--- config.mk ---
export PLATFORM = ihp-sg13g2
export DESIGN_NAME = encap_sequencer
export DESIGN_NICKNAME = d
export VERILOG_FILES = /design/src/rtl/encap_sequencer.sv
export SDC_FILE = /design/constraint.sdc
export NUM_CORES = 1
export LEC_CHECK = 0
export BUFFER_PORTS_ARGS = -buffer_cell sg13g2_buf_2
export CAP_MARGIN = 40
export CORE_MARGIN = 20
export CORE_UTILIZATION = 54
export CTS_CLUSTER_SIZE = 5
export DETAILED_ROUTE_END_ITERATION = 8
export PLACE_DENSITY = 0.77
export SYNTH_ARGS = -nofsm -noshare
export SYNTH_HDL_FRONTEND = slang
export SYNTH_SLANG_ARGS = --single-unit
--- constraint.sdc ---
create_clock -name clk -period 1.4 [get_ports clk]
set_input_delay 0.14 -clock clk [delete_from_list [all_inputs] [get_ports clk]]
set_output_delay 0.14 -clock clk [all_outputs]
set_load 0.03 [all_outputs]
--- src/rtl/encap_sequencer.sv ---
// Top-level control sequencer for Classic McEliece encapsulation: buffers the session
// seed, runs error generation, encryption and hashing in order, and shares one SHAKE core.
module encap_sequencer #(
  parameter int parameter_set = 1,
  parameter int n             = 3488,
  parameter int m             = 12,
  parameter int t             = 64,
  parameter int col_width     = 64,
  parameter int SEED_WORDS    = 16
) (
  input  logic        clk,
  input  logic        rst,
  input  logic        seed_valid,
  input  logic [31:0] seed,
  input  logic [3:0]  seed_rd_addr,
  output logic [31:0] seed_rd_data,
  output logic        err_start,
  output logic        enc_start,
  output logic        hash_start,
  input  logic        err_done,
  input  logic        enc_done,
  input  logic        hash_done,
  input  logic        err_din_valid,
  input  logic [31:0] err_din,
  input  logic        err_dout_ready,
  output logic        err_din_ready,
  output logic        err_dout_valid,
  output logic [31:0] err_dout,
  input  logic        hash_din_valid,
  input  logic [31:0] hash_din,
  input  logic        hash_dout_ready,
  output logic        hash_din_ready,
  output logic        hash_dout_valid,
  output logic [31:0] hash_dout,
  output logic        din_valid_shake_enc,
  output logic [31:0] din_shake_enc,
  output logic        dout_ready_shake_enc,
  input  logic        din_ready_shake,
  input  logic        dout_valid_shake,
  input  logic [31:0] dout_shake,
  output logic        force_done_shake,
  output logic        done_error,
  output logic        done_encrypt,
  output logic        done
);

  localparam int exp_n = (parameter_set == 1) ? 3488 : (parameter_set == 2) ? 4608 :
                         (parameter_set == 3) ? 6688 : (parameter_set == 4) ? 6960 : 8192;
  localparam int exp_m = (parameter_set == 1) ? 12 : 13;
  localparam int exp_t = (parameter_set == 1) ? 64 : (parameter_set == 2) ? 96 :
                         (parameter_set == 3) ? 128 : (parameter_set == 4) ? 119 : 128;

  // The code parameters only matter to the sub-units; catch an inconsistent set at elaboration.
  generate
    if (parameter_set < 1 || parameter_set > 5 || n != exp_n || m != exp_m || t != exp_t ||
        col_width < 32 || (col_width % 32) != 0 || SEED_WORDS != 16) begin : g_bad_params
      $error("encap_sequencer: inconsistent parameter set");
    end
  endgenerate

  typedef enum logic [2:0] {
    ST_IDLE,
    ST_FW,
    ST_ENC,
    ST_HASH,
    ST_DONE
  } state_t;

  state_t      state, state_next;
  logic        first;
  logic [3:0]  cnt;
  logic [31:0] seed_buf [SEED_WORDS];
  logic        load_we;
  logic [3:0]  wr_addr;
  logic        fw_exit, hash_exit;

  assign load_we   = seed_valid && (state == ST_IDLE || state == ST_DONE);
  assign wr_addr   = (state == ST_DONE) ? 4'd0 : cnt;
  assign fw_exit   = (state == ST_FW)   && (state_next == ST_ENC);
  assign hash_exit = (state == ST_HASH) && (state_next == ST_DONE);

  // A done input coinciding with its own start pulse is stale and must not advance the phase.
  always_comb begin
    state_next = state;
    case (state)
      ST_IDLE: if (seed_valid && cnt == 4'(SEED_WORDS - 1)) state_next = ST_FW;
      ST_FW:   if (err_done && !first)  state_next = ST_ENC;
      ST_ENC:  if (enc_done && !first)  state_next = ST_HASH;
      ST_HASH: if (hash_done && !first) state_next = ST_DONE;
      ST_DONE: if (seed_valid)          state_next = ST_IDLE;
      default: state_next = ST_IDLE;
    endcase
  end

  // NOTE: sequential state uses non-blocking assignments so every register samples pre-edge values.
  always_ff @(posedge clk or negedge rst) begin
    if (!rst) begin
      state            <= ST_IDLE;
      first            <= 1'b0;
      cnt              <= 4'd0;
      force_done_shake <= 1'b0;
      done_error       <= 1'b0;
      done_encrypt     <= 1'b0;
      done             <= 1'b0;
    end else begin
      state            <= state_next;
      first            <= (state_next != state);
      force_done_shake <= fw_exit || hash_exit;
      if (state == ST_IDLE && seed_valid) cnt <= cnt + 4'd1;
      else if (state == ST_DONE && seed_valid) cnt <= 4'd1;
      if (state == ST_DONE && seed_valid) begin
        done_error   <= 1'b0;
        done_encrypt <= 1'b0;
        done         <= 1'b0;
      end else begin
        if (fw_exit) done_error <= 1'b1;
        if (state == ST_ENC && state_next == ST_HASH) done_encrypt <= 1'b1;
        if (hash_exit) done <= 1'b1;
      end
    end
  end

  // NOTE: the seed buffer has no reset; its contents are always rewritten before being read.
  always_ff @(posedge clk) begin
    if (load_we) seed_buf[wr_addr] <= seed;
  end

  assign seed_rd_data = seed_buf[seed_rd_addr];
  assign err_start    = (state == ST_FW)   && first;
  assign enc_start    = (state == ST_ENC)  && first;
  assign hash_start   = (state == ST_HASH) && first;

  // NOTE: every combinational output gets a default first so no latch is inferred.
  always_comb begin
    din_valid_shake_enc  = 1'b0;
    din_shake_enc        = 32'd0;
    dout_ready_shake_enc = 1'b0;
    err_din_ready        = 1'b0;
    err_dout_valid       = 1'b0;
    err_dout             = 32'd0;
    hash_din_ready       = 1'b0;
    hash_dout_valid      = 1'b0;
    hash_dout            = 32'd0;
    case (state)
      ST_FW: begin
        din_valid_shake_enc  = err_din_valid;
        din_shake_enc        = err_din;
        dout_ready_shake_enc = err_dout_ready;
        err_din_ready        = din_ready_shake;
        err_dout_valid       = dout_valid_shake;
        err_dout             = dout_shake;
      end
      ST_HASH: begin
        din_valid_shake_enc  = hash_din_valid;
        din_shake_enc        = hash_din;
        dout_ready_shake_enc = hash_dout_ready;
        hash_din_ready       = din_ready_shake;
        hash_dout_valid      = dout_valid_shake;
        hash_dout            = dout_shake;
      end
      default: ;
    endcase
  end

endmodule

==> summary.md, run 1 <==
| Metric | Value |
|---|---|
| Status | `finished, violations left` |
| Failing checks | `max-fanout violations, negative setup slack` |
| Setup TNS | `-2.61 ns` |
| Xor/xnor cell area share of the yosys netlist | `0.000320` |
| Simple-gate portion of the synthesized area | `0.0320` |
| Sw frac | `0.203` |
| Largest net degree at the start of global routing | `17` |
| Routed wire length | `98000 um` |
| Fin util | `0.749` |
| Die Ht | `330 um` |
| Post-synthesis compound-gate area fraction | `0.0276` |
| Vias/cell | `6.08` |
| Die X | `330 um` |
| Clock-pin slew on the worst setup and hold paths | `0.02 ns` |
| Tcrit/Tclk final | `1.10` |
| Fin cells | `2742` |
| Top Usage Layer GRT | `Metal2` |
| Hold_sp | `seed[5]` |
| Final WS setup | `-0.144 ns` |
| DP HPWL | `68300 um` |
| Pwr Total | `62.7 mW` |
| ANT cells | `0` |
| Worst endpoint data arrival time | `1.40 ns` |
| # IOs | `285` |
| Slew margin rel. | `0.904` |
| Leading cell type in the layout, fill and taps excluded | `dfrbpq_1` |
| Final Hold Fails | `0` |
| Worst Path Class, Setup | `reg2out` |
| Seq cells post-synth | `524` |
| Drc violations | `0` |
| CTS tree | `built` |
| Remaining global-route overflow | `0` |
| Final setup violation count | `89` |
| Worst slew pin tran | `0.240 ns` |
| IO Port Bufs | `284` |
| Synth-to-Final Area Change | `35.6%` |
| Leakage | `1950 nW` |
| H-tree depth | `4` |
| Vias in the first global route | `18.1k` |
| Std-Cell Rows | `75` |
| RSZ-0062 raised after global routing | `yes` |
| Inserted Clock Buffers | `122` |
| All-Layer GR Usage | `0.114` |
| Hold WC Path Type | `in2reg` |
| Number of tapcells | `0` |
| Fin Hold WS | `0.0517 ns` |
| DRC violation total after the first TritonRoute iteration | `793` |
| Multiplexer area fraction after synthesis | `0.312` |
| Placed insts | `2567` |
| Pre-CTS setup slack | `-0.0817 ns` |
| Synth warn | `1` |
| Part of the Yosys area used for sequential elements | `0.566` |
| Dpl cell area | `52700 sq um` |
| Initial core utilization | `0.553` |
| Final Cell Area | `61500 sq um` |
| Grt Metal2 use | `0.283` |
| Root Buffer | `buf_16` |
| Core Footprint | `82100 sq um` |
| Comb pwr share | `0.207` |
| Crit Reg-Reg Startpoint | `state[0]` |
| CP required | `1.26 ns` |
| Pins over their fanout limit | `1` |
| Die ar. | `109000 sq um` |
| Clock Path Buffers | `3` |
| Main combinational cell family by area after synthesis | `multiplexers` |
| Initial antenna violation count | `0` |
| Clock share of power | `0.298` |
| Commonest cells after routing, fill and taps aside | `dfrbpq_1 (522), mux2_1 (512), tiehi (512)` |
| Vias | `16.7k` |
| VDD IR max | `16.0 mV` |
| Switching pwr | `12.7 mW` |
| Synthesized instance count | `1687` |
| Crit path capture type | `output pin` |
| GRT Metal4 Usage | `0.00502` |
| Clk sink count | `524` |
| First-pass iteration count of the detailed router | `4` |
| Tmin final | `1.54 ns` |
| Power Density | `1020 nW/um^2` |
| Setup Skew | `0.0113 ns` |
| CP Max Fanout | `7` |
| GR Util Metal3 | `0.180` |
| Internal power | `49.9 mW` |
| Post-DRT Antenna Nets | `0` |
| Worst Setup SP | `state[0]` |
| Synthesized area | `45400 sq um` |
| Layout Nets | `2880` |
| Distinct cells, synth | `32` |
| Final Max Slew Viols | `0` |
| Global-route wire length before repair | `143000 um` |
| Average wire per standard cell | `35.7 um` |
| Max Cap Viol | `0` |
| Fmax | `648 MHz` |
| Worst-Skew Late Latency | `0.34 ns` |
| Sequential share of power | `0.495` |
| Share of layout cells above drive strength 1 | `0.238` |
| R2R Setup Slk | `0.02 ns` |
| CP Launch Type | `flop` |
| Avg Cell Area, Syn | `26.9 sq um` |
| RD Place Congestion | `0.690` |
-- final cells by class --
cell class                      instances  area (sq um)
Inverter                               42           247
Multi-Input combinational cell        916         17000
Sequential cell                       524         25700
Clock inverter                          1          5.44
Clock buffer                          129          5850
Tie cell                              512          3720
Timing Repair Buffer                  618          9010
Fill cell                            2886         20600
-- synthesized netlist by cell type, drive strengths merged --
cell type	n	area (sq um)
a21o	3	38.1
a21oi	8	72.6
a22oi	100	1080
and2	75	680
and3	2	25.4
and4	1	14.5
buf	204	2560
dfrbpq	524	25700
inv	42	229
mux2	512	9290
mux4	128	4880
nand2	42	308
nand2b	4	36.3
nand3	2	18.1
nand4	5	54.4
nor2	8	61.7
nor2b	6	58.1
nor3	5	67.1
nor4	6	98.0
o21ai	6	54.4
or4	2	29.0
tiehi	1	7.26
xnor2	1	14.5
-- path summary, 6_finish.rpt --
kind | to | cells after the start
max in group asynchronous | cnt[1] | 2
worst min-delay path | seed_buf[3][5] | 2
worst max register to register | seed_buf[10][22] | 8
worst max-delay path | din_shake_enc[22] | 8
min in group asynchronous | done | 1
worst min register to register | done_error | 2
-- cell families after synthesis --
family / count (synthesis)
multiplexers: 640
buffers and inverters: 246
other: 1
XOR/XNOR: 1
AO/OA/AOI/OAI: 117
AND/OR/NAND/NOR: 158
flip-flops: 524
-- routing by layer --
metal	up-vias	share of wire	wire, um
Metal5	-	0.00019	19
Metal4	8	0.031	3030
Metal3	374	0.43	42300
Metal2	7961	0.54	52600
Metal1	8325	-	-
-- state kept, by name (all words and copies together), names as in the netlist --
name and flops:
seed_buf 512, cnt 4, state 3, done 1, done_encrypt 1, done_error 1, first 1, force_done_shake 1
-- critical path: stages (launching register included) --
cell and delay, ns:
dfrbpq_2 0.20, buf_8 0.08, nor2b_2 0.11, and2_2 0.16, buf_8 0.12, buf_8 0.08, a22oi_1 0.12, inv_1 0.10
buf_8 0.11
-- what timing repair did --
action | 4_1_cts | 5_1_grt
setup buffers | 11 | 11
pin swaps | 70 | 23
hold buffers | 26 | 0
gates resized for setup | 273 | 78
hold endpoints to repair | 68 | 0
setup endpoints to repair | 143 | 248
-- power groups by stage --
stage               Clock [mW]  Sequential, mW  Combinational, mW
finish                    18.7            31.0               13.0
global placement             0            30.9               10.3
detailed placement           0            31.1               10.6
global route              19.3            31.4               13.7
CTS                       18.7            31.0               12.4
floorplan                    0            30.2               8.22
Power figures use the tool's default switching activity.
==> run 2: changes to the inputs <==
==> config.mk (replaced) <==
export PLATFORM = ihp-sg13g2
export DESIGN_NAME = encap_sequencer
export DESIGN_NICKNAME = d
export VERILOG_FILES = /design/src/rtl/encap_sequencer.sv
export SDC_FILE = /design/constraint.sdc
export NUM_CORES = 1
export LEC_CHECK = 0
export BUFFER_PORTS_ARGS = -buffer_cell sg13g2_buf_1
export CAP_MARGIN = 40
export CORE_MARGIN = 20
export CORE_UTILIZATION = 50
export CTS_CLUSTER_SIZE = 5
export DETAILED_ROUTE_END_ITERATION = 8
export GPL_TIMING_DRIVEN = 0
export PLACE_DENSITY = 0.72
export SYNTH_ARGS = -nofsm -noshare
export SYNTH_HDL_FRONTEND = slang
export SYNTH_SLANG_ARGS = --single-unit
==> run 2 against run 1 <==
Compared with the run above: the flow still finishes with violations (max-fanout violations, negative setup slack); non-clock buffer count up 72; clock power barely moved; combinational power is 14% higher; hold slack gained 0.026 ns; flip-flop and latch count is the same; sequential power about the same.
==> summary.md, run 2 (synthesis gave the netlist of run 1 again) <==
| Metric | Value |
|---|---|
| Core Footprint | `88700 sq um (+8.1%)` |
| Remaining global-route overflow | `0 (unchanged)` |
| Initial core utilization | `0.511 (-0.0416)` |
| DP HPWL | `80800 um (+18%)` |
| Final WS setup | `-0.127 ns (+0.0165 ns)` |
| Clock share of power | `0.292 (-0.006)` |
| Tmin final | `1.53 ns (-0.0165 ns)` |
| Worst Path Class, Setup | `reg2reg` |
| Max Cap Viol | `0 (unchanged)` |
| CTS tree | `built` |
| Fmax | `655 MHz (+1.1%)` |
| Slew margin rel. | `0.894 (-0.0104)` |
| Die X | `341 um (+3.4%)` |
| Leading cell type in the layout, fill and taps excluded | `dfrbpq_1` |
| Number of tapcells | `0 (unchanged)` |
| Vias | `18.3k (+9.9%)` |
| RD Place Congestion | `0.682 (-1.0%)` |
| Clock Path Buffers | `3 (unchanged)` |
| Sequential share of power | `0.480 (-0.015)` |
| Initial antenna violation count | `0 (unchanged)` |
| H-tree depth | `4 (unchanged)` |
| ANT cells | `0 (unchanged)` |
| GR Util Metal3 | `0.207 (+0.0266)` |
| Inserted Clock Buffers | `122 (unchanged)` |
| Average wire per standard cell | `45.1 um (+26%)` |
| IO Port Bufs | `249 (-12%)` |
| Final setup violation count | `305 (+240%)` |
| Fin util | `0.744 (-0.00528)` |
| Setup Skew | `0.0154 ns (+0.00411 ns)` |
| Status | `finished, violations left` |
| Pins over their fanout limit | `1 (unchanged)` |
| Power Density | `982 nW/um^2 (-3.6%)` |
| Global-route wire length before repair | `169000 um (+18%)` |
| Worst slew pin tran | `0.267 ns (+0.0261 ns)` |
| CP Max Fanout | `8 (+1)` |
| # IOs | `285 (unchanged)` |
| Layout Nets | `2952 (+2.5%)` |
| GRT Metal4 Usage | `0.0111 (+0.00604)` |
| Fill cells | `3041 (+5.4%)` |
| Leakage | `2240 nW (+14%)` |
| Drc violations | `0 (unchanged)` |
| Tcrit/Tclk final | `1.09 (-0.0118)` |
| Commonest cells after routing, fill and taps aside | `dfrbpq_1 (520), mux2_1 (512), tiehi (512)` |
| Worst endpoint data arrival time | `1.74 ns (+0.34 ns)` |
| Die Ht | `341 um (+3.4%)` |
| Synth-to-Final Area Change | `45.6%` |
| VDD IR max | `53.7 mV (+240%)` |
| Fin Hold WS | `0.0777 ns (+0.0260 ns)` |
| Root Buffer | `buf_16` |
| Std-Cell Rows | `78 (+4.0%)` |
| Hold WC Path Type | `in2reg` |
| CTS Hold Bufs | `0 (-100%)` |
| Post-DRT Antenna Nets | `0 (unchanged)` |
| Crit path capture type | `flop` |
| First-pass iteration count of the detailed router | `5 (+1)` |
| Die ar. | `116000 sq um (+7.0%)` |
| CP required | `1.61 ns (+0.35 ns)` |
| CP Launch Type | `flop` |
| RSZ-0062 raised after global routing | `yes` |
| Vias in the first global route | `18.8k (+3.4%)` |
| Largest net degree at the start of global routing | `17 (unchanged)` |
| Share of layout cells above drive strength 1 | `0.220 (-0.0182)` |
| Vias/cell | `6.51 (+7.0%)` |
| Max reg flops | `512 (unchanged)` |
| Failing checks | `max-fanout violations, negative setup slack` |
| Clk sink count | `524 (unchanged)` |
| Clock-pin slew on the worst setup and hold paths | `0.02 ns (about the same)` |
| Pre-CTS setup slack | `-1.04 ns (-0.960 ns)` |
| Worst-Skew Late Latency | `0.35 ns (about the same)` |
| DRC violation total after the first TritonRoute iteration | `1472 (+86%)` |
| Final Hold Fails | `0 (unchanged)` |
| Sw frac | `0.213 (+0.0104)` |
| Reg with most FFs | `seed_buf` |
| Switching pwr | `13.8 mW (+8.8%)` |
| Comb pwr share | `0.229 (+0.022)` |
| Top flop regs | `seed_buf: 512 flops, cnt: 4 flops, state: 3 flops` |
| Top Usage Layer GRT | `Metal2` |
| Grt Metal2 use | `0.321 (+0.0381)` |
| Routed wire length | `127000 um (+29%)` |
| All-Layer GR Usage | `0.132 (+0.0172)` |
| Final Max Slew Viols | `0 (unchanged)` |
| Internal power | `51.0 mW (+2.2%)` |
==> run 2: cell count changes in the layout (fill, tap and decap cells not counted), sizes merged <==
| cell | before | now |
|---|---|---|
| buf | 721 | 819 |
| dlygate4sd3 | 26 | 0 |
==> run 2: power by group through the flow <==
stage / Combinational (mW) / Clock, mW / Sequential, mW
final: 14.8 / 18.9 / 31.1
after global routing: 15.5 / 19.5 / 31.5
after CTS: 13.4 / 18.8 / 30.8
after detailed placement: 10.6 / 0 / 31.0
after global placement: 10.2 / 0 / 30.7
after floorplan: 8.22 / 0 / 30.2
==> run 2: repair_timing <==
item / CTS / global route
setup buffers: 73 / 39
endpoints found under the setup margin: 643 / 574
gates resized for setup: 776 / 206
pin swaps: 22 / 42
==> run 2: area by class of cell <==
| class | count | area, sq um | area share |
|---|---|---|---|
| Buffer | 192 | 3700 | 0.0560 |
| Clock buffer | 129 | 5850 | 0.0886 |
| Clock inverter | 1 | 5.44 | 0.0000824 |
| Inverter | 42 | 252 | 0.00382 |
| Multi-Input combinational cell | 916 | 17000 | 0.258 |
| Sequential cell | 524 | 25700 | 0.389 |
| Tie cell | 512 | 3720 | 0.0563 |
| Timing Repair Buffer | 498 | 9800 | 0.148 |
==> run 2: final timing paths <==
path                       startpoint          endpoint  slack, ns  cells past startpoint
min in group asynchronous         rst      done_encrypt       0.15                      2
max in group asynchronous         rst            cnt[2]       1.09                      2
max reg2reg                  state[1]  seed_buf[14][17]      -0.13                     11
max                          state[1]  seed_buf[14][17]      -0.13                     11
min reg2reg                done_error        done_error       0.29                      2
min                          seed[25]   seed_buf[3][25]       0.08                      2
==> run 2: worst max-delay path, stage by stage (launching register included) <==
cell and delay (ns):
dfrbpq_2 0.20, nor2_2 0.05, buf_8 0.08, buf_8 0.07, a21o_1 0.14, buf_8 0.09
buf_2 0.08, or4_1 0.22, buf_8 0.12, buf_16 0.09, buf_16 0.08, mux2_1 0.17
==> run 2: metrics by stage <==
step	cells	cell area (sq um)	power, mW	setup TNS (ns)
2_1_floorplan	2198	49100	38.4	0
3_3_place_gp	2447	50900	40.8	-13.83
3_5_place_dp	2584	51900	41.5	-302.82
4_1_cts	2782	64100	62.9	-21.02
5_1_grt	2814	66000	66.5	-34.80
6_report	2814	66000	64.9	-13.23
==> run 2: layer usage <==
metal | wire length, um | vias to the layer above
Metal1 | - | 8498
Metal2 | 64900 | 8998
Metal3 | 53800 | 791
Metal4 | 7960 | 23
Metal5 | 100 | -
==> run 3: changes to the inputs <==
--- a/config.mk
+++ b/config.mk
@@ -16,3 +16,4 @@
 export SYNTH_ARGS = -nofsm -noshare
 export SYNTH_HDL_FRONTEND = slang
 export SYNTH_SLANG_ARGS = --single-unit
+export TNS_END_PERCENT = 1
==> run 3 against run 2 <==
Compared with the run above: design area shrank 4.1%; the run still ends with max-fanout violations, negative setup slack unresolved; critical endpoint is now din_shake_enc[1]; non-clock buffer count shrank 78; critical path depth shrank 3; sequential share of layout area grew 1.6 points; first-iteration DRC count shrank 26%; global-route usage shrank 0.69 points.
==> summary.md, run 3 (synthesis gave the netlist of run 1 again) <==
| Metric | Value |
|---|---|
| DRC violation total after the first TritonRoute iteration | `1090 (-26%)` |
| Std-Cell Rows | `78 (unchanged)` |
| Setup Skew | `0.0134 ns (-0.00203 ns)` |
| Slew margin rel. | `0.894 (about the same)` |
| Fin Hold WS | `0.0746 ns (-0.00304 ns)` |
| RSZ-0062 raised after global routing | `yes` |
| Largest net degree at the start of global routing | `17 (unchanged)` |
| DP HPWL | `80800 um (unchanged)` |
| Status | `finished, violations left` |
| Worst endpoint data arrival time | `1.35 ns (-0.39 ns)` |
| Number of tapcells | `0 (unchanged)` |
| Clock Path Buffers | `3 (unchanged)` |
| Reg with most FFs | `seed_buf` |
| Failing checks | `max-fanout violations, negative setup slack` |
| Initial core utilization | `0.511 (unchanged)` |
| CP required | `1.26 ns (-0.35 ns)` |
| H-tree depth | `4 (unchanged)` |
| Die X | `341 um (unchanged)` |
| Global-route wire length before repair | `160000 um (-5.0%)` |
| Share of layout cells above drive strength 1 | `0.202 (-0.0171)` |
| Layout Nets | `2874 (-2.6%)` |
| Die ar. | `116000 sq um (unchanged)` |
| Final Max Slew Viols | `0 (unchanged)` |
| Leakage | `2310 nW (+3.4%)` |
| Placed insts | `2584 (unchanged)` |
| Crit path capture type | `output pin` |
| Fmax | `670 MHz (+2.4%)` |
| Pins over their fanout limit | `1 (unchanged)` |
| Power Density | `1000 nW/um^2 (+2.1%)` |
| First-pass iteration count of the detailed router | `5 (unchanged)` |
| Clk sink count | `524 (unchanged)` |
| CTS tree | `built` |
| CP Launch Type | `flop` |
| Drc violations | `0 (unchanged)` |
| Synth-to-Final Area Change | `39.7%` |
| Hold WC Path Type | `in2reg` |
| Fill cells | `3309 (+8.8%)` |
| Remaining global-route overflow | `0 (unchanged)` |
| Average wire per standard cell | `42.7 um (-5.3%)` |
| Core Footprint | `88700 sq um (unchanged)` |
| Max Cap Viol | `0 (unchanged)` |
| Tcrit/Tclk final | `1.07 (-0.0258)` |
| Max reg flops | `512 (unchanged)` |
| Final Hold Fails | `0 (unchanged)` |
| Commonest cells after routing, fill and taps aside | `dfrbpq_1 (520), mux2_1 (512), tiehi (512)` |
| Die Ht | `341 um (unchanged)` |
| RD Place Congestion | `0.682 (unchanged)` |
| Top flop regs | `seed_buf: 512 flops, cnt: 4 flops, state: 3 flops` |
| Comb pwr share | `0.217 (-0.012)` |
| ANT cells | `0 (unchanged)` |
| Pre-CTS setup slack | `-1.04 ns (unchanged)` |
| Fin util | `0.714 (-0.0302)` |
| Worst Path Class, Setup | `reg2out` |
| Vias | `17.3k (-5.8%)` |
| Vias in the first global route | `18.3k (-2.4%)` |
| CP Max Fanout | `8 (unchanged)` |
| Sw frac | `0.207 (-0.00655)` |
| Root Buffer | `buf_16` |
| Final setup violation count | `223 (-27%)` |
| VDD IR max | `25.2 mV (-53%)` |
| All-Layer GR Usage | `0.125 (-0.00692)` |
| IO Port Bufs | `249 (unchanged)` |
| Final WS setup | `-0.0914 ns (+0.0361 ns)` |
| # IOs | `285 (unchanged)` |
| Fin cells | `2736 (-2.8%)` |
| Switching pwr | `13.1 mW (-5.0%)` |
| Routed wire length | `117000 um (-7.9%)` |
| Clock-pin slew on the worst setup and hold paths | `0.02 ns (about the same)` |
| Worst slew pin tran | `0.265 ns (-0.00186 ns)` |
| Initial antenna violation count | `0 (unchanged)` |
| Clock share of power | `0.295 (+0.003)` |
| Sequential share of power | `0.487 (+0.007)` |
| Tmin final | `1.49 ns (-0.0361 ns)` |
| Inserted Clock Buffers | `122 (unchanged)` |
| Vias/cell | `6.31 (-3.1%)` |
| Worst-Skew Late Latency | `0.35 ns (about the same)` |
| Leading cell type in the layout, fill and taps excluded | `dfrbpq_1` |
| Internal power | `50.4 mW (-1.2%)` |
| Post-DRT Antenna Nets | `0 (unchanged)` |
run 3: cell types whose count changed in the layout (fill, tap and decap cells not counted), moves of 3 or more:
| cell | change |
|---|---|
| buf_1 | -21 |
| buf_16 | -56 |
| buf_2 | -9 |
| buf_4 | +8 |
| inv_1 | +3 |
| inv_2 | -3 |
| nor2_1 | +3 |
| nor2_2 | -3 |
run 3: worst paths after layout:
| path | from | to | slack [ns] | cells past startpoint |
|---|---|---|---|---|
| max in group asynchronous | rst | cnt[2] | 1.09 | 2 |
| worst max-delay path | state[0] | din_shake_enc[1] | -0.09 | 8 |
| worst max register to register | state[1] | seed_buf[5][1] | -0.06 | 10 |
| worst min register to register | done_error | done_error | 0.29 | 2 |
| min in group asynchronous | rst | done_encrypt | 0.15 | 2 |
| worst min-delay path | enc_done | state[0] | 0.07 | 4 |
run 3: per-layer routing:
metal | GRT usage | vias up | wire (um)
Metal1 | - | 8323 | -
Metal2 | 0.297 | 8369 | 59700
Metal3 | 0.202 | 542 | 51700
Metal4 | 0.0100 | 17 | 5290
Metal5 | 0 | - | 94
run 3: what timing repair did:
action	in CTS	in global routing
setup buffers	12	15
resized for setup	692	157
pin swaps	28	30
hold buffers	0	0
endpoints found under the hold margin	0	0
setup endpoints to repair	643	567
run 3: cell type report:
cell class,count,area [sq um],area share
multi-input combinational,916,17000,0.269
sequential,524,25700,0.405
clock inverter,1,5.44,0.0000859
tie,512,3720,0.0587
inverter,42,247,0.00390
clock buffer,129,5850,0.0924
timing repair buffer,414,7480,0.118
buffer,198,3360,0.0530
run 3: critical path: stages, from the launching register on:
cell and delay (ns):
dfrbpq_2 0.20, nor2b_2 0.13, and2_1 0.13, buf_8 0.11, buf_8 0.08, buf_8 0.08, a22oi_1 0.11, inv_2 0.08
buf_8 0.09
run 3: through the flow:
step	power [mW]	TNS [ns]	area [sq um]
global placement	40.8	-13.83	50900
detailed placement	41.5	-302.82	51900
CTS	62.3	-23.66	62000
finish	63.6	-6.13	63300
global route	65.3	-30.37	63300
floorplan	38.4	0	49100
run 3: power by group through the flow:
stage | sequential, mW | clock (mW) | combinational (mW)
6_report | 31.0 | 18.8 | 13.8
2_1_floorplan | 30.2 | 0 | 8.22
3_5_place_dp | 31.0 | 0 | 10.6
4_1_cts | 30.8 | 18.8 | 12.7
3_3_place_gp | 30.7 | 0 | 10.2
5_1_grt | 31.3 | 19.4 | 14.5
